$ cat config.mk
export PLATFORM = ihp-sg13g2
export DESIGN_NAME = tick_timer_sched
export DESIGN_NICKNAME = d
export VERILOG_FILES = /design/src/rtl/tick_timer_sched.sv
export SDC_FILE = /design/constraint.sdc
export NUM_CORES = 1
export LEC_CHECK = 0
export BUFFER_PORTS_ARGS = -buffer_cell sg13g2_buf_1
export CORE_ASPECT_RATIO = 1.5
export CORE_UTILIZATION = 54
export DETAILED_ROUTE_END_ITERATION = 6
export PLACE_DENSITY = 0.78
export SLEW_MARGIN = 40
export SYNTH_ARGS = -nofsm -noshare
export SYNTH_HDL_FRONTEND = slang
export SYNTH_SLANG_ARGS = --single-unit
$ cat constraint.sdc
create_clock -name clk -period 2 [get_ports clk]
set_clock_uncertainty 0.2 [all_clocks]
set_input_delay 0.1 -clock clk [delete_from_list [all_inputs] [get_ports clk]]
set_output_delay 0.1 -clock clk [all_outputs]
set_load 0.01 [all_outputs]
$ cat src/rtl/tick_timer_sched.sv
// Shared-decrementer timeout scheduler: one TICK starts a sweep that visits one channel per clk,
// counting down armed channels and pulsing expire on terminal count.
module tick_timer_sched #(
    parameter int N = 4,
    parameter int W = 16,
    localparam int IW = (N > 1) ? $clog2(N) : 1
) (
    input  logic          clk,
    input  logic          rst,
    input  logic          tick,
    input  logic [N-1:0]  arm,
    input  logic [W-1:0]  load_val,
    input  logic [N-1:0]  cancel,
    output logic [N-1:0]  arm_ack,
    output logic [N-1:0]  active,
    output logic [N-1:0]  expire,
    output logic          busy,
    output logic          overrun,
    output logic          dbg_state,
    output logic [IW-1:0] dbg_idx
);

    // Handshake: arm[i] is a level request held until arm_ack[i] pulses for one clk; the
    // request is accepted in the clk it is sampled high and granted, cancel[i] masks it that clk.
    typedef enum logic {IDLE, SWEEP} state_t;

    state_t        state, state_n;
    logic [IW-1:0] idx, idx_n;
    logic          pending, pending_n;
    logic          overrun_n;
    logic [N-1:0]  req, gnt;
    logic [W-1:0]  cnt [N];

    assign req       = arm & ~cancel;
    assign busy      = (state == SWEEP);
    assign dbg_state = (state == SWEEP);
    assign dbg_idx   = idx;

    // Fixed priority: scanning downward lets the lowest requesting index win.
    always_comb begin
        gnt = '0;
        for (int i = N - 1; i >= 0; i--) begin
            if (req[i]) begin
                gnt    = '0;
                gnt[i] = 1'b1;
            end
        end
    end

    always_comb begin
        state_n   = state;
        idx_n     = idx;
        pending_n = pending;
        // A tick arriving while one is already buffered is always lost.
        overrun_n = overrun | (tick & pending);
        case (state)
            IDLE: begin
                if (pending || tick) begin
                    state_n   = SWEEP;
                    idx_n     = '0;
                    pending_n = 1'b0;
                end
            end
            SWEEP: begin
                if (idx == IW'(N - 1)) begin
                    idx_n = '0;
                    if (pending) begin
                        pending_n = 1'b0;
                    end else begin
                        state_n   = IDLE;
                        pending_n = tick;
                    end
                end else begin
                    idx_n = idx + 1'b1;
                    if (tick) pending_n = 1'b1;
                end
            end
            default: begin
                state_n = IDLE;
                idx_n   = '0;
            end
        endcase
    end

    always_ff @(posedge clk or posedge rst) begin
        if (rst) begin
            state   <= IDLE;
            idx     <= '0;
            pending <= 1'b0;
            overrun <= 1'b0;
        end else begin
            state   <= state_n;
            idx     <= idx_n;
            pending <= pending_n;
            overrun <= overrun_n;
        end
    end

    // Cancel beats arm beats the sweep step, so requester actions never race a decrement.
    always_ff @(posedge clk or posedge rst) begin
        if (rst) begin
            arm_ack <= '0;
            active  <= '0;
            expire  <= '0;
            for (int c = 0; c < N; c++) cnt[c] <= '0;
        end else begin
            arm_ack <= gnt;
            expire  <= '0;
            for (int c = 0; c < N; c++) begin
                if (cancel[c]) begin
                    cnt[c]    <= '0;
                    active[c] <= 1'b0;
                end else if (gnt[c]) begin
                    cnt[c]    <= load_val;
                    active[c] <= (load_val != '0);
                    expire[c] <= (load_val == '0);
                end else if (state == SWEEP && idx == IW'(c) && active[c]) begin
                    if (cnt[c] == W'(1)) begin
                        cnt[c]    <= '0;
                        active[c] <= 1'b0;
                        expire[c] <= 1'b1;
                    end else if (cnt[c] != '0) begin
                        cnt[c] <= cnt[c] - 1'b1;
                    end
                end
            end
        end
    end

endmodule

$ cat ihp-sg13g2_excerpts/config.mk
# Some lines of ihp-sg13g2/config.mk
# The design's config.mk overrides what is set with ?=.
export DONT_USE_CELLS += \
sg13g2_lgcp_1 \
sg13g2_sighold \
sg13g2_slgcp_1 \
sg13g2_dfrbp_2
export IO_PLACER_V ?= Metal2
export IO_PLACER_H ?= Metal3
export CORE_MARGIN ?= 17.5
export PLACE_DENSITY ?= 0.65
export MIN_ROUTING_LAYER    ?= Metal2
export MAX_ROUTING_LAYER    ?= Metal5
$ cat ihp-sg13g2_excerpts/tech.lef
# Some lines of ihp-sg13g2/lef/sg13g2_tech.lef
LAYER Metal1
  TYPE ROUTING ;
  DIRECTION HORIZONTAL ;
  PITCH 0.42 ;
  WIDTH 0.16 ;
END Metal1
LAYER Metal2
  TYPE ROUTING ;
  DIRECTION VERTICAL ;
  PITCH 0.48 ;
  WIDTH 0.20 ;
END Metal2
LAYER Metal3
  TYPE ROUTING ;
  DIRECTION HORIZONTAL ;
  PITCH 0.42 ;
  WIDTH 0.20 ;
END Metal3
LAYER Metal4
  TYPE ROUTING ;
  DIRECTION VERTICAL ;
  PITCH 0.48 ;
  WIDTH 0.20 ;
END Metal4
LAYER Metal5
  TYPE ROUTING ;
  DIRECTION HORIZONTAL ;
  PITCH 0.42 ;
  WIDTH 0.20 ;
END Metal5
# Some lines of ihp-sg13g2/lef/sg13g2_stdcell.lef
SITE CoreSite
  CLASS CORE ;
  SIZE 0.48 BY 3.78 ;
END CoreSite
$ cat ihp-sg13g2_excerpts/setRC.tcl
# Some lines of ihp-sg13g2/setRC.tcl
# Resistance in kohm and capacitance in pF, per um of wire. Final timing uses extracted values instead.
set_layer_rc -layer Metal2 -resistance 2.53519E-03 -capacitance 1.69121E-04
set_layer_rc -layer Metal3 -resistance 1.54329E-03 -capacitance 1.82832E-04
set_layer_rc -layer Metal4 -resistance 6.31424E-04 -capacitance 1.66454E-04
set_layer_rc -layer Metal5 -resistance 6.84051E-04 -capacitance 8.57431E-05
set_wire_rc -signal -resistance 2.07259E-03 -capacitance 1.73072E-04
set_wire_rc -clock -resistance 2.48603E-03 -capacitance 1.44812E-04
$ cat ihp-sg13g2_excerpts/cells.lib
/* Excerpt of the cell library that the flow read, with its values unchanged. Cells: for some kinds
   of gate, the type with the most instances after synthesis of the first run. It also covers part
   of the worst setup path after synthesis of the first run. Delay tables are given for some arcs of
   that path. Other cells, attributes and tables are omitted. */
/* ihp-sg13g2/lib/sg13g2_stdcell_typ_1p20V_25C.lib */
library (sg13g2_stdcell_typ_1p20V_25C) {
  delay_model : table_lookup;
  capacitive_load_unit (1,pf);
  leakage_power_unit : "1pW";
  time_unit : "1ns";
  voltage_unit : "1V";
  nom_temperature : 25;
  nom_voltage : 1.2;
  operating_conditions (sg13g2_stdcell_typ_1p20V_25C) {
    process : 1;
    temperature : 25;
    voltage : 1.2;
  }
  lu_table_template (TIMING_DELAY_7x7ds1) {
    variable_1 : input_net_transition;
    variable_2 : total_output_net_capacitance;
  }
  cell (sg13g2_a21oi_1) {
    area : 9.072;
    cell_leakage_power : 114.477;
    pin (Y) {
      direction : "output";
      function : "!((A1*A2)+B1)";
    }
    pin (A1) {
      direction : "input";
      capacitance : 0.00301392;
      rise_capacitance : 0.00298592;
      fall_capacitance : 0.00304192;
    }
    pin (A2) {
      direction : "input";
      capacitance : 0.00304949;
      rise_capacitance : 0.00309582;
      fall_capacitance : 0.00300316;
    }
    pin (B1) {
      direction : "input";
      capacitance : 0.00287829;
      rise_capacitance : 0.0029488;
      fall_capacitance : 0.00280779;
    }
  }
  cell (sg13g2_buf_1) {
    area : 7.2576;
    cell_leakage_power : 110.317;
    pin (X) {
      direction : "output";
      function : "A";
    }
    pin (A) {
      direction : "input";
      capacitance : 0.00226339;
      rise_capacitance : 0.00229273;
      fall_capacitance : 0.00223405;
    }
  }
  cell (sg13g2_buf_8) {
    area : 23.5872;
    pin (X) {
      direction : "output";
      function : "A";
      timing () {
        related_pin : "A";
        timing_sense : positive_unate;
        timing_type : combinational;
        cell_fall (TIMING_DELAY_7x7ds1) {
          index_1 ("0.0186, 0.0966, 0.174, 0.3294, 0.6408, 1.263, 2.5074");
          index_2 ("0.001, 0.1872, 0.312, 0.5184, 0.864, 1.44, 2.4");
          values ( \
            "0.0630408, 0.128584, 0.164302, 0.222447, 0.319423, 0.480942, 0.749679", \
            "0.100198, 0.166951, 0.202729, 0.260967, 0.357986, 0.519298, 0.787991", \
            "0.124937, 0.193854, 0.229647, 0.287936, 0.384826, 0.546217, 0.814808", \
            "0.160674, 0.234479, 0.270332, 0.328381, 0.425315, 0.58644, 0.855168", \
            "0.209615, 0.292884, 0.329405, 0.386781, 0.483137, 0.643491, 0.912004", \
            "0.270826, 0.368124, 0.405768, 0.465241, 0.5607, 0.720198, 0.98756", \
            "0.347584, 0.465706, 0.509064, 0.569767, 0.666411, 0.82741, 1.09411" \
          );
        }
      }
    }
    pin (A) {
      direction : "input";
      capacitance : 0.00856578;
      rise_capacitance : 0.00870885;
      fall_capacitance : 0.00842272;
    }
  }
  cell (sg13g2_dfrbpq_1) {
    area : 48.9888;
    cell_leakage_power : 510.516;
    pin (Q) {
      direction : "output";
      function : "IQ";
    }
    pin (CLK) {
      direction : "input";
      capacitance : 0.00276968;
      rise_capacitance : 0.00296935;
      fall_capacitance : 0.00253673;
    }
    pin (D) {
      direction : "input";
      capacitance : 0.00141962;
      rise_capacitance : 0.00140953;
      fall_capacitance : 0.00142972;
    }
    pin (RESET_B) {
      direction : "input";
      capacitance : 0.00508666;
      rise_capacitance : 0.00509659;
      fall_capacitance : 0.00507838;
    }
    ff (IQ,IQN) {
      clear : "RESET_B'";
      clocked_on : "CLK";
      next_state : "D";
    }
  }
  cell (sg13g2_nand2b_2) {
    area : 14.5152;
    pin (Y) {
      direction : "output";
      function : "!(!A_N*B)";
      timing () {
        related_pin : "A_N";
        timing_sense : positive_unate;
        timing_type : combinational;
        cell_fall (TIMING_DELAY_7x7ds1) {
          index_1 ("0.0186, 0.0966, 0.174, 0.3294, 0.6408, 1.263, 2.5074");
          index_2 ("0.001, 0.0468, 0.078, 0.1296, 0.216, 0.36, 0.6");
          values ( \
            "0.0842136, 0.188233, 0.254974, 0.364938, 0.548765, 0.855287, 1.36588", \
            "0.122387, 0.226631, 0.293458, 0.40356, 0.587554, 0.894106, 1.40512", \
            "0.148539, 0.254066, 0.320917, 0.431082, 0.615266, 0.92166, 1.43262", \
            "0.18721, 0.295218, 0.362141, 0.472347, 0.656424, 0.963047, 1.47398", \
            "0.240283, 0.354225, 0.421262, 0.53126, 0.715459, 1.02227, 1.53309", \
            "0.305728, 0.43165, 0.497936, 0.608675, 0.79228, 1.09934, 1.60973", \
            "0.386684, 0.53154, 0.601177, 0.71073, 0.894434, 1.20021, 1.71059" \
          );
        }
      }
    }
    pin (A_N) {
      direction : "input";
      capacitance : 0.00219968;
      rise_capacitance : 0.00223209;
      fall_capacitance : 0.00216728;
    }
    pin (B) {
      direction : "input";
      capacitance : 0.00561566;
      rise_capacitance : 0.00570838;
      fall_capacitance : 0.00552294;
    }
  }
  cell (sg13g2_nor2_1) {
    area : 7.2576;
    cell_leakage_power : 82.9235;
    pin (Y) {
      direction : "output";
      function : "!(A+B)";
    }
    pin (A) {
      direction : "input";
      capacitance : 0.00304068;
      rise_capacitance : 0.00301218;
      fall_capacitance : 0.00306918;
    }
    pin (B) {
      direction : "input";
      capacitance : 0.00291906;
      rise_capacitance : 0.00299277;
      fall_capacitance : 0.00284534;
    }
  }
  cell (sg13g2_nor4_2) {
    area : 21.7728;
    pin (Y) {
      direction : "output";
      function : "!(A+B+C+D)";
      timing () {
        related_pin : "C";
        timing_sense : negative_unate;
        timing_type : combinational;
        cell_rise (TIMING_DELAY_7x7ds1) {
          index_1 ("0.0186, 0.0966, 0.174, 0.3294, 0.6408, 1.263, 2.5074");
          index_2 ("0.001, 0.0468, 0.078, 0.1296, 0.216, 0.36, 0.6");
          values ( \
            "0.0914896, 0.366506, 0.550948, 0.855455, 1.36546, 2.2153, 3.6316", \
            "0.115165, 0.392629, 0.577629, 0.883228, 1.39341, 2.24354, 3.6603", \
            "0.13108, 0.416917, 0.602156, 0.908036, 1.41844, 2.26848, 3.6865", \
            "0.153907, 0.466131, 0.653109, 0.959166, 1.47017, 2.32141, 3.73868", \
            "0.184139, 0.555214, 0.753106, 1.06475, 1.57717, 2.42881, 3.84633", \
            "0.230443, 0.693614, 0.92144, 1.25852, 1.78741, 2.64101, 4.05772", \
            "0.308915, 0.898428, 1.17894, 1.57503, 2.16212, 3.05847, 4.48963" \
          );
        }
      }
    }
    pin (A) {
      direction : "input";
      capacitance : 0.00575888;
      rise_capacitance : 0.00569235;
      fall_capacitance : 0.0058254;
    }
    pin (B) {
      direction : "input";
      capacitance : 0.00571716;
      rise_capacitance : 0.00569981;
      fall_capacitance : 0.0057345;
    }
    pin (C) {
      direction : "input";
      capacitance : 0.00567206;
      rise_capacitance : 0.00570015;
      fall_capacitance : 0.00564397;
    }
    pin (D) {
      direction : "input";
      capacitance : 0.00553397;
      rise_capacitance : 0.00571868;
      fall_capacitance : 0.00534926;
    }
  }
  cell (sg13g2_o21ai_1) {
    area : 9.072;
    cell_leakage_power : 126.64;
    pin (Y) {
      direction : "output";
      function : "!((A1+A2)*B1)";
    }
    pin (A1) {
      direction : "input";
      capacitance : 0.00337155;
      rise_capacitance : 0.00346418;
      fall_capacitance : 0.00327892;
    }
    pin (A2) {
      direction : "input";
      capacitance : 0.0033406;
      rise_capacitance : 0.00352754;
      fall_capacitance : 0.00315366;
    }
    pin (B1) {
      direction : "input";
      capacitance : 0.00320963;
      rise_capacitance : 0.00329962;
      fall_capacitance : 0.00311964;
    }
  }
}
# [Yosys cells after proc, flatten, opt, wreduce, memory -nomap -nowiden]
# Cells that the tools add are included.
[classes] reduce_logical=37 addsub=5 n_bitwise=5 n_mux=68 n_eq_ne=9
[op_table] operator="$mux 16" n=20
[op_table] operator="$reduce_bool 16->1" n=5
[op_table] operator="$eq 16x1->1 const B" n=4
[op_table] operator="$sub 16x1->16 const B" n=4
[op_table] operator="$mux 1" n=39
[op_table] operator="$reduce_bool 3->1" n=8
[op_table] operator="$reduce_and 2->1" n=9
[op_table] operator="$logic_not 16->1" n=1
[op_table] operator="$mux 4" n=4
[op_table] operator="$reduce_bool 4->1" n=4
[op_table] operator="$logic_and 1x1->1" n=8
[op_table] operator="$and 4x4->4" n=1
[op_table] operator="$eq 2x2->1 const B" n=2
[op_table] operator="$mux 2" n=2
[op_table] operator="$not 4->4" n=1
[op_table] operator="$pmux 1 s2" n=2
[op_table] operator="$pmux 2 s2" n=1
[op_table] operator="$ne 3x2->1 const B" n=1
[op_table] operator="$add 2x1->2 const B" n=1
[op_table] operator="$eq 2x1->1 const B" n=1
[op_table] operator="$logic_not 2->1" n=1
[op_table] operator="$ne 2x2->1 const B" n=1
[op_table] operator="$and 1x1->1" n=1
[op_table] operator="$logic_or 1x1->1" n=1
[op_table] operator="other kinds (2)" n=2
[totals] ff_bits=81 output_inout_bits=17 wordCells=138 in_bits=27

# [Longest topological paths before layout]
# Gate-level depths: netlist of the first run.
[logic_depth] ltp_word=8 depth_mapped=9 depth_no_buf=5

# [Worst setup path before layout of the first run]
# OpenSTA, ideal clock, no wires.
[synth_timing] kind="register to register" start="register idx[0], in the netlist dbg_idx[0]" end="register cnt[62] in the netlist's numbering" n_path_buf=2 required_ps=1662 path_slack_ps=517 t_arrival_ps=1145 path_stages_with_launch=8 period_less_slack_ps=1483 setup_ps=138 path_cell_list="dfrbpq_1 -> buf_16 -> nand2b_2 -> buf_8 -> nor4_2 -> nand4_1 -> o21ai_1 -> a221oi_1"
[synth_between] elab_chain_len=5
[synth_lines] item="start: declaration" line="28" source="logic [IW-1:0] idx, idx_n;"
[synth_lines] item="start signal: assignment" line="93" source="idx <= idx_n;"
[synth_lines] item="$logic_not 2->1" line="117" source="end else if (state == SWEEP && idx == IW'(c) && active[c]) begin"
[synth_lines] item="$logic_and 1x1->1 (2 in series)" line="117"
[synth_lines] item="$reduce_bool 3->1 (no source line)"
[synth_lines] item="$reduce_and 2->1 (no source line)"
[synth_lines] item="end signal: indexed assignment" line="114" source="cnt[c] <= load_val;"
[synth_lines] item="end signal: indexed assignment" line="123" source="cnt[c] <= cnt[c] - 1'b1;"
[synth_lines] item="end: declaration" line="32" source="logic [W-1:0] cnt [N];"
# No other way between the ends.
# A chain may end at the register's enable or synchronous reset.

# [Worst setup path after layout of the first run]
[layout_timing] start="register cnt[7] in the netlist's numbering" end="register cnt[15] in the netlist's numbering"
[layout_between] elab_chain_len=6 word_cells_on_any_way=10 classes_between="1 x add/sub; 1 x eq/ne; 5 x mux; 3 x reduce/logical"
[layout_lines] item="$sub 16x1->16" line="123"
[layout_lines] item="$mux 16" line="122" source="end else if (cnt[c] != '0) begin"
[layout_lines] item="$mux 16" line="118" source="if (cnt[c] == W'(1)) begin"
[layout_lines] item="$mux 16" line="117"
[layout_lines] item="$mux 16" line="113" source="end else if (gnt[c]) begin"
[layout_lines] item="$mux 16" line="110" source="if (cancel[c]) begin"
# Several ways; a longest one is shown, not always the timed one. The select of a mux whose other input is x is not followed.

# [Cells and area after synthesis of the first run, for the excerpt's cell types]
[synth_cells_by_type] cell="dfrbpq_1" n=81 area_um2=3968.1
[synth_cells_by_type] cell="a21oi_1" n=73 area_um2=662.3
[synth_cells_by_type] cell="o21ai_1" n=62 area_um2=562.5
[synth_cells_by_type] cell="buf_1" n=39 area_um2=283.0
[synth_cells_by_type] cell="nor2_1" n=35 area_um2=254.0
[synth_cells_by_type] cell="nor4_2" n=8 area_um2=174.2
[synth_cells_by_type] cell="buf_8" n=1 area_um2=23.6
[synth_cells_by_type] cell="nand2b_2" n=1 area_um2=14.5
[synth_cells_by_type] cell="types not in the excerpt (25)" n=287 area_um2=2997.2
[synth_cells_by_type] cell="all cells" n=587 area_um2=8939.4

# [Slew, load and delay along the worst setup path after synthesis of the first run]
# OpenSTA, ideal clock, no wires.
[synth_launch] kind="register to register" launch_clock_arrival_ns=0.0000
[synth_path_arcs] cell="dfrbpq_1" arc="CLK -> Q" edge_in_out="rise -> fall" input_slew_ns=0.0000 fanout=2 load_pF=0.0268 cell_delay_ns=0.2076
[synth_path_arcs] cell="buf_16" arc="A -> X" edge_in_out="fall -> fall" input_slew_ns=0.0887 fanout=8 load_pF=0.0250 cell_delay_ns=0.1008
[synth_path_arcs] cell="nand2b_2" arc="A_N -> Y" edge_in_out="fall -> fall" input_slew_ns=0.0231 fanout=1 load_pF=0.0084 cell_delay_ns=0.1033
[synth_path_arcs] cell="buf_8" arc="A -> X" edge_in_out="fall -> fall" input_slew_ns=0.0411 fanout=9 load_pF=0.0320 cell_delay_ns=0.0847
[synth_path_arcs] cell="nor4_2" arc="C -> Y" edge_in_out="fall -> rise" input_slew_ns=0.0282 fanout=7 load_pF=0.0211 cell_delay_ns=0.2155
[synth_path_arcs] cell="nand4_1" arc="D -> Y" edge_in_out="rise -> fall" input_slew_ns=0.2383 fanout=4 load_pF=0.0120 cell_delay_ns=0.2323
[synth_path_arcs] cell="o21ai_1" arc="A2 -> Y" edge_in_out="fall -> rise" input_slew_ns=0.1766 fanout=1 load_pF=0.0029 cell_delay_ns=0.1244
[synth_path_arcs] cell="a221oi_1" arc="B1 -> Y" edge_in_out="rise -> fall" input_slew_ns=0.0904 fanout=1 load_pF=0.0014 cell_delay_ns=0.0767
[synth_path_end] t_arrival_ns=1.1451 required_ns=1.6620 path_slack_ns=0.5168

==> metrics, run 1 <==
share of the synthesized area in the top cell type=0.444; complex-gate fraction of the synthesized area=0.166; final critical-path share of the clock period=0.945; core region area=16200 um^2; min-delay worst type=input pin to flip-flop; Primary FF master, synth=dfrbpq_1; number of synthesis warnings=1; synthesized area=8940 um^2; CTS Buffer Depth=2; initial antenna violation count=0; Seq cells post-synth=81; total power=5020 uW; top routing layer in use=Metal5; most common cell after layout, fill and taps aside=buf_1; fmax=0.529 GHz; Final Wtd Congestion=0.545; largest family of logic cells by synthesized area=simple AND/OR/NAND/NOR gates; DRT Metal2 WL=10200 um; Clock transition at path regs=0.03 ns; RSZ-0062 raised after global routing=false; detailed-route via count=4896; Seq/Total Area, Yosys=0.444; TritonCTS clock tree=built; crit-path cells=nor4_2, nand4_1, nor4_1, nand3b_1, a21oi_1, dlygate4sd3_1; DRT iter0 DRCs=431; Die H=193 um; endpoints failing hold=0; hold_ws=0.0268 ns; Cells after Synth=587; commonest non-fill, non-tap cells in the layout=buf_1 (96), dfrbpq_1 (81), a21oi_1 (73); NumNets Final=710; register area=3970 um^2; Yosys cell types=33; gr usage total=0.102; setup_tns=0 ns; Residual DRC=0; total CTS buffers=17; cell family with the largest share of critical-path delay=simple AND/OR/NAND/NOR gates; die outline width=140 um; largest net degree at the start of global routing=17; I/O pin count=44; Peak VDD IR=5.71 mV; Startpoint Class=flip-flop; detailed placement HPWL=14500 um; WS Path Type=flip-flop to flip-flop; Slew Limit Fails=0; Starting Density=0.551; Sink Count=81; worst slew pin tran=0.348 ns; Pre-Repair DR Iteration Count=5; Layout Cells excl Fill=696; delay of the slowest critical-path stage=0.39 ns; CP required=1.97 ns; Port Buffers=43; max cap viols=0; Tap Count=0; wire per inst=28.4 um; Final ANT Viol Nets=0; routed wire length=19800 um; status=finished, violations left; Crit-path slowest cell=dlygate4sd3_1; setup violators final=0; # rows=41; Root Driver=buf_8; H-tree depth=4; Worst Path Arrival=1.86 ns; proportion of synthesized area in mux cells=0.0101; max-fanout violation count=1; ant diodes=0; simple-gate share of the synthesized area=0.271; area of the multi-input gates=4380 um^2; Slew headroom=0.861; critical path fanouts, max=6; crit end category=flip-flop; Synth Area per Inst=15.2 um^2; area delta synth->final=17.2%; clock latency on the worst-skew pair=0.30 ns; gr ovfl total=0; xor and xnor area share after synthesis=0.0422; Metal4 wire len=1660 um; crit path time final=1.89 ns; post-synth top area cell=dfrbpq_1; DR WL Metal3=7830 um; first-pass GRT wire length=30800 um; routed vias/inst=7.03; FILL cells=798; share of layout cells above drive strength 1=0.0474; Syn Nets=614; failing checks=max-fanout violations; PwrDens=479 nW/um^2; critical path buffer and inverter count=1; full die area=27000 um^2; vias in the first global route=4566; synth top area cells=dfrbpq_1 (44%), a21oi_1 (7.4%), o21ai_1 (6.3%), buf_1 (3.2%), nand4_1 (3.0%); Cells after DPL=638; Leakage=0.426 uW
synthesized netlist by cell type (6+ instances only):
cell type and instances:
dfrbpq_1 81, a21oi_1 73, o21ai_1 62, buf_1 39, nor2_1 35, inv_1 31
nand2_1 27, nand3_1 25, nand4_1 25, nor3_1 25, nor4_1 20, xor2_1 17
nand2b_1 13, and2_1 12, nor2b_1 11, or2_1 10, a21o_1 9, xnor2_1 9
nand3b_1 8, nor4_2 8, a221oi_1 6, or4_1 6
cell families after synthesis:
group / after synthesis
AND/OR/NAND/NOR: 243
AO/OA/AOI/OAI: 155
flip-flops: 81
buffers and inverters: 77
XOR/XNOR: 26
multiplexers: 5
metrics by stage:
stage / worst slack (ns) / util / area [um^2]
floorplan: 0.0875 / - / 8940
global placement: 0.403 / 0.568 / 9220
detailed placement: 0.355 / 0.568 / 9220
CTS: 0.0596 / 0.645 / 10500
global route: 0.0348 / 0.646 / 10500
finish: 0.110 / 0.646 / 10500
worst register-to-register path, stage delays in order (launching register included):
cell and delay (ns):
dfrbpq_1 0.21, nor4_2 0.28, nand4_1 0.27, nor4_1 0.23
nand3b_1 0.13, a21oi_1 0.06, dlygate4sd3_1 0.39
final cells by class:
class / instances / area share
Clock buffer: 17 / 0.0715
Clock inverter: 15 / 0.00779
Inverter: 31 / 0.0161
Multi-Input combinational cell: 429 / 0.418
Sequential cell: 81 / 0.379
Timing Repair Buffer: 123 / 0.108
layer usage:
metal / global-route usage / vias up
Metal4: 0.00676 / 4
Metal3: 0.137 / 264
Metal2: 0.283 / 2264
Metal1: - / 2364
Metal5: 0 / -
flip-flops by register name, indices dropped and copies added, names as in the netlist:
register	cells
pending	1
expire	4
dbg_idx	2
cnt	64
overrun	1
active	4
busy	1
arm_ack	4
worst paths after layout:
kind,cells past startpoint,slack (ns),end,from
min,4,0.03,cnt[62],load_val[14]
min in group asynchronous,3,0.35,dbg_idx[1],rst
max,6,0.11,cnt[15],cnt[7]
max reg2reg,6,0.11,cnt[15],cnt[7]
min reg2reg,1,0.09,overrun,overrun
max in group asynchronous,5,0.70,arm_ack[2],rst
where the power goes:
group | internal, uW | switching (uW)
Sequential | 2380 | 104
Combinational | 307 | 462
Clock | 1220 | 548
what timing repair did:
item,CTS,global route
setup endpoints to repair,0,2
setup buffers,0,1
resized for setup,0,1
hold endpoints to repair,71,0
hold buffers,25,0
No activity file was read; power rests on OpenSTA's default activity.
==> run 2, diff against run 1 <==
--- a/config.mk
+++ b/config.mk
@@ -7,9 +7,9 @@
 export LEC_CHECK = 0
 export BUFFER_PORTS_ARGS = -buffer_cell sg13g2_buf_1
 export CORE_ASPECT_RATIO = 1.5
-export CORE_UTILIZATION = 54
+export CORE_UTILIZATION = 50
 export DETAILED_ROUTE_END_ITERATION = 6
-export PLACE_DENSITY = 0.78
+export PLACE_DENSITY = 0.73
 export SLEW_MARGIN = 40
 export SYNTH_ARGS = -nofsm -noshare
 export SYNTH_HDL_FRONTEND = slang
==> run 2 against run 1 <==
Effect of this change: the flow finishes with violations (negative hold slack, max-fanout violations); sequential share of layout area is 0.37 points lower; global-route usage down 0.78 points; worst hold slack worse by 0.027 ns; setup slack got worse by 0.033 ns; critical path depth rose by 3; total power is essentially flat; wire length down 1.9%; combinational power rose by 0.5%; maximum frequency is 1.7% lower; non-clock buffer count up 11; clock power hardly changed.
==> metrics, run 2 (synthesis gave the netlist of run 1 again) <==
detailed placement HPWL=14500 um (-0.17%); final instance area=10600 um^2 (+0.99%); max reg flops=64 (unchanged); Slew Limit Fails=0 (unchanged); max-fanout violation count=1 (unchanged); die outline width=144 um (+2.9%); gr usage total=0.0943 (-0.00777); first-pass GRT wire length=30700 um (-0.37%); PwrDens=475 nW/um^2 (-0.99%); min-delay worst type=input pin to flip-flop; max cap viols=0 (unchanged); gr ovfl total=0 (unchanged); DRT iter0 DRCs=272 (-37%); failing checks=negative hold slack, max-fanout violations; Post-DP Area=9230 um^2 (+0.16%); Largest Register=cnt; pre-CTS setup slack=0.337 ns (-0.0183 ns); Peak VDD IR=6.49 mV (+14%); Root Driver=buf_8; area delta synth->final=18.3%; critical path fanouts, max=8 (+2); delay of the slowest critical-path stage=0.38 ns (about the same); setup violators final=0 (unchanged); Final ANT Viol Nets=0 (unchanged); commonest non-fill, non-tap cells in the layout=buf_1 (101), dfrbpq_1 (81), a21oi_1 (73); crit-path cells=buf_2, nand2b_2, buf_1, nor4_2, buf_2, nand4_1, nand3_1, a21oi_1, dlygate4sd3_1; Final Wtd Congestion=0.515 (-5.4%); TritonCTS clock tree=built; CTS Buffer Depth=2 (unchanged); wire per inst=27.5 um (-3.5%); hold_ws=-0.000245 ns (-0.0270 ns); I/O pin count=44 (unchanged); H-tree depth=4 (unchanged); endpoints failing hold=1 (+1); Clock transition at path regs=0.03 ns (about the same); fmax=0.520 GHz (-1.7%); Crit-path slowest cell=dlygate4sd3_1; setup_tns=0 ns (unchanged); most common cell after layout, fill and taps aside=buf_1; total CTS buffers=17 (unchanged); # rows=42 (+2.4%); crit path time final=1.92 ns (+0.0326 ns); Pre-Repair DR Iteration Count=4 (-1); clock latency on the worst-skew pair=0.30 ns (about the same); full die area=28700 um^2 (+6.2%); Starting Density=0.519 (-0.0322); Port Buffers=43 (unchanged); worst setup margin=0.0771 ns (-0.0326 ns); final critical-path share of the clock period=0.961 (+0.0163); Sink Count=81 (unchanged); routed vias/inst=6.85 (-2.6%); Residual DRC=0 (unchanged); detailed-route via count=4846 (-1.0%); most used cell, CP=buf_2; Startpoint Class=flip-flop; Worst Path Arrival=1.90 ns (+0.04 ns); status=finished, violations left; NumNets Final=721 (+1.5%); vias in the first global route=4641 (+1.6%); Tap Count=0 (unchanged); Leakage=0.476 uW (+12%); worst slew pin tran=0.396 ns (+0.0480 ns); ant diodes=0 (unchanged); CP required=1.98 ns (about the same); crit end category=flip-flop; initial antenna violation count=0 (unchanged); core region area=17200 um^2 (+6.2%); WS Path Type=flip-flop to flip-flop; Die H=199 um (+3.2%); largest net degree at the start of global routing=17 (unchanged); share of layout cells above drive strength 1=0.0481 (+0.000677); routed wire length=19400 um (-1.9%); Slew headroom=0.842 (-0.0191)
[run 2: power by group]
| part | switching (uW) | internal, uW | total (uW) |
|---|---|---|---|
| Combinational | 459 | 314 | 773 |
| Sequential | 100 | 2380 | 2480 |
| Clock | 547 | 1220 | 1770 |
[run 2: what timing repair did]
| action | in CTS | in global routing |
|---|---|---|
| resized for setup | 0 | 2 |
| setup buffers | 0 | 5 |
| endpoints found under the hold margin | 63 | 1 |
| setup endpoints to repair | 0 | 4 |
| hold buffers | 29 | 1 |
[run 2: critical path: cells and delay by family, from the launching register on]
kind	cells	cell delay [ns]
compound gates	1	0.07
simple gates	4	0.47
buf+inv	4	0.84
flops	1	0.24
[run 2: per-layer routing]
metal | global-route usage | routed length (um) | up-vias
Metal1 | - | - | 2388
Metal2 | 0.251 | 10100 | 2283
Metal3 | 0.140 | 8230 | 175
Metal4 | 0.00227 | 1120 | 0
Metal5 | 0 | 0 | -
[run 2: final timing paths]
path	startpoint	endpoint	slack (ns)	cells past startpoint
max reg2reg	busy	cnt[31]	0.08	9
max in group asynchronous	rst	cnt[13]	0.76	5
min	load_val[13]	expire[1]	-0.0002	6
max	busy	cnt[31]	0.08	9
min in group asynchronous	rst	arm_ack[0]	0.30	3
min reg2reg	overrun	overrun	0.08	1
[run 2: layout make-up]
| class | count | area (um^2) |
|---|---|---|
| Clock buffer | 17 | 749 |
| Fill cell | 923 | 6640 |
| Timing Repair Buffer | 134 | 1240 |
| Clock inverter | 15 | 81.6 |
| Inverter | 31 | 169 |
| Multi-Input combinational cell | 429 | 4370 |
| Sequential cell | 81 | 3970 |
[run 2: per-stage QoR]
stage | total power, uW | util | instances
final | 5020 | 0.614 | 707
after global routing | 5200 | 0.614 | 707
after CTS | 5020 | 0.612 | 702
after detailed placement | 3220 | 0.536 | 641
after global placement | 3190 | 0.536 | 641
after floorplan | 3100 | - | 587
==> run 3, diff against run 2 <==
--- a/config.mk
+++ b/config.mk
@@ -7,9 +7,8 @@
 export LEC_CHECK = 0
 export BUFFER_PORTS_ARGS = -buffer_cell sg13g2_buf_1
 export CORE_ASPECT_RATIO = 1.5
-export CORE_UTILIZATION = 50
+export CORE_UTILIZATION = 36
 export DETAILED_ROUTE_END_ITERATION = 6
-export PLACE_DENSITY = 0.73
 export SLEW_MARGIN = 40
 export SYNTH_ARGS = -nofsm -noshare
 export SYNTH_HDL_FRONTEND = slang
==> constraint.sdc (replaced) <==
create_clock -name clk -period 1.6 [get_ports clk]
set_clock_uncertainty 0.2 [all_clocks]
set_input_delay 0.08 -clock clk [delete_from_list [all_inputs] [get_ports clk]]
set_output_delay 0.08 -clock clk [all_outputs]
set_load 0.01 [all_outputs]
==> run 3 against run 2 <==
Effect of this change: the run still ends with negative hold slack, max-fanout violations unresolved; core utilization decreased by 17 points; critical path depth decreased by 2; via count increased by 2.1%; die area increased by 30%; clock power increased by 25%; first-iteration DRC count increased by 20%; clock-buffer cell count unchanged; combinational power increased by 32%; cell count increased by 2.4%; critical path type unchanged; critical endpoint is now cnt[20]; largest cell class unchanged.
==> metrics, run 3 (synthesis gave the netlist of run 1 again) <==
full die area=37300 um^2 (+30%); Clk pwr share=0.349 (-0.003); share of layout cells above drive strength 1=0.0649 (+0.0168); reg2reg setup slack=0.06 ns (-0.02 ns); die outline width=164 um (+14%); detailed placement HPWL=16300 um (+12%); endpoints failing hold=1 (unchanged); WS Path Type=flip-flop to flip-flop; FILL cells=1487 (+61%); ant diodes=0 (unchanged); PwrDens=595 nW/um^2 (+25%); Peak VDD IR=3.23 mV (-50%); Die H=228 um (+15%); failing checks=negative hold slack, max-fanout violations; worst setup margin=0.0609 ns (-0.0162 ns); max reg flops=64 (unchanged); TritonCTS clock tree=built; area delta synth->final=19.6%; wire per inst=29.1 um (+6.1%); cell family with the largest share of critical-path delay=simple AND/OR/NAND/NOR gates; Int Pwr=4930 uW (+26%); Tap Count=0 (unchanged); CP required=1.58 ns (-0.40 ns); Worst Path Arrival=1.52 ns (-0.38 ns); Most Crowded Layer GR=Metal2; setup violators final=0 (unchanged); first-pass GRT wire length=31900 um (+3.9%); Layout Cells excl Fill=724 (+2.4%); Sink Count=81 (unchanged); Sw Share=0.225 (+0.00457); Port Buffers=43 (unchanged); min-delay worst type=input pin to flip-flop; critical path buffer and inverter count=2 (-2); fmax=0.650 GHz (+25%); Final Wtd Congestion=0.539 (+4.7%); CTS Buffer Depth=2 (unchanged); Largest Register=cnt; Reg-to-Reg Start=cnt[24]; reg2reg path depth=7 (-2); gr usage total=0.0767 (-0.0176); crit-path cells=nor4_2, nand4_1, buf_1, o21ai_1, buf_2, a21oi_2, a21o_1; clock latency on the worst-skew pair=0.30 ns (about the same); detailed-route via count=4949 (+2.1%); Comb pwr share=0.160 (+0.006); Slew headroom=0.845 (+0.00257); NumNets Final=738 (+2.4%); Metal3 Usage GRT=0.107 (-0.0324); hold_ws=-0.00607 ns (-0.00582 ns); core region area=24200 um^2 (+41%); Leakage=0.901 uW (+89%); commonest non-fill, non-tap cells in the layout=buf_1 (119), dfrbpq_1 (79), a21oi_1 (72); Cells after DPL=660 (+3.0%); status=finished, violations left; DRT iter0 DRCs=326 (+20%); max cap viols=0 (unchanged); Root Driver=buf_8; Residual DRC=0 (unchanged); crit end category=flip-flop; Final ANT Viol Nets=0 (unchanged); pre-CTS setup slack=0.0541 ns (-0.282 ns); Sequential Power Share=0.491 (-0.004); Clock transition at path regs=0.03 ns (about the same); final critical-path share of the clock period=0.962 (about the same); most common cell after layout, fill and taps aside=buf_1; critical path fanouts, max=4 (-4); crit path launch=cnt[24]; gr ovfl total=0 (unchanged); # rows=50 (+19%); Pre-Repair DR Iteration Count=4 (unchanged); Metal4 track demand over resource=0.00169 (-0.000582); Starting Density=0.369 (-0.150); sw power=1430 uW (+29%); Startpoint Class=flip-flop; Crit path depth=7 (-2); routed vias/inst=6.84 (-0.27%); I/O pin count=44 (unchanged); H-tree depth=4 (unchanged); crit path capture=cnt[20]; worst slew pin tran=0.390 ns (-0.00644 ns); Slew Limit Fails=0 (unchanged); Metal2 Track Usage GR=0.208 (-0.0422); vias in the first global route=4715 (+1.6%); Critical R2R Capture=cnt[20]; initial antenna violation count=0 (unchanged); largest net degree at the start of global routing=17 (unchanged); crit path time final=1.54 ns (-0.384 ns); max-fanout violation count=1 (unchanged); routed wire length=21100 um (+8.6%); total CTS buffers=17 (unchanged); delay of the slowest critical-path stage=0.23 ns (-0.15 ns); Crit-path slowest cell=nand4_1
==> run 3: cell count changes in the layout (fill, tap and decap cells not counted), sizes merged <==
cell	delta
buf	+25
dlygate4sd3	-8
==> run 3: worst register-to-register path, delay by kind of cell, from the launching register on <==
| kind | cells | stage delay, ns |
|---|---|---|
| flops | 1 | 0.21 |
| simple gates | 2 | 0.45 |
| buf+inv | 2 | 0.24 |
| compound gates | 3 | 0.33 |
==> run 3: layout make-up <==
type                            count  area, um^2  area share
Clock buffer                       17         749      0.0701
Multi-Input combinational cell    429        4380       0.410
Timing Repair Buffer              151        1340       0.125
Sequential cell                    81        3970       0.371
Inverter                           31         171      0.0160
Clock inverter                     15        81.6     0.00764
==> run 3: worst min path at each step <==
| stage | startpoint | endpoint | cells past startpoint |
|---|---|---|---|
| after detailed placement | overrun | overrun | 1 |
| after global placement | overrun | overrun | 1 |
| after CTS | load_val[8] | cnt[56] | 4 |
| final | load_val[8] | cnt[56] | 4 |
| after floorplan | cancel[0] | cnt[48] | 1 |
| after global routing | load_val[11] | cnt[11] | 4 |
==> run 3: power by group through the flow <==
stage               clock network (uW)  logic, uW  registers, uW
floorplan                            0        771           3100
global placement                     0        902           3140
detailed placement                   0        924           3140
CTS                               2250        963           3120
global route                      2340       1120           3140
finish                            2220       1020           3120
==> run 3: per-stage QoR <==
stage,TNS [ns],instance area [um^2],util,power [uW],hold slack (ns)
final,0,10700,0.441,6360,-0.00607
after global routing,-0.0798,10700,0.441,6610,0.0219
after CTS,0,10600,0.437,6330,0.00209
after detailed placement,0,9400,0.388,4070,0.0751
after global placement,0,9400,0.388,4040,0.0760
after floorplan,0,8940,-,3870,-0.0613
==> run 3: timing repair <==
item                                    in CTS  in global routing
hold buffers                                21                  0
endpoints found under the hold margin       80                  0
endpoints found under the setup margin       0                 24
gates resized for setup                      0                  7
setup buffers                                0                 11
==> run 3: routing by layer <==
metal	vias up	part of all wire	wire, um
Metal1	2428	-	-
Metal2	2322	0.55	11500
Metal3	195	0.40	8520
Metal4	4	0.050	1060
Metal5	-	0.00019	4
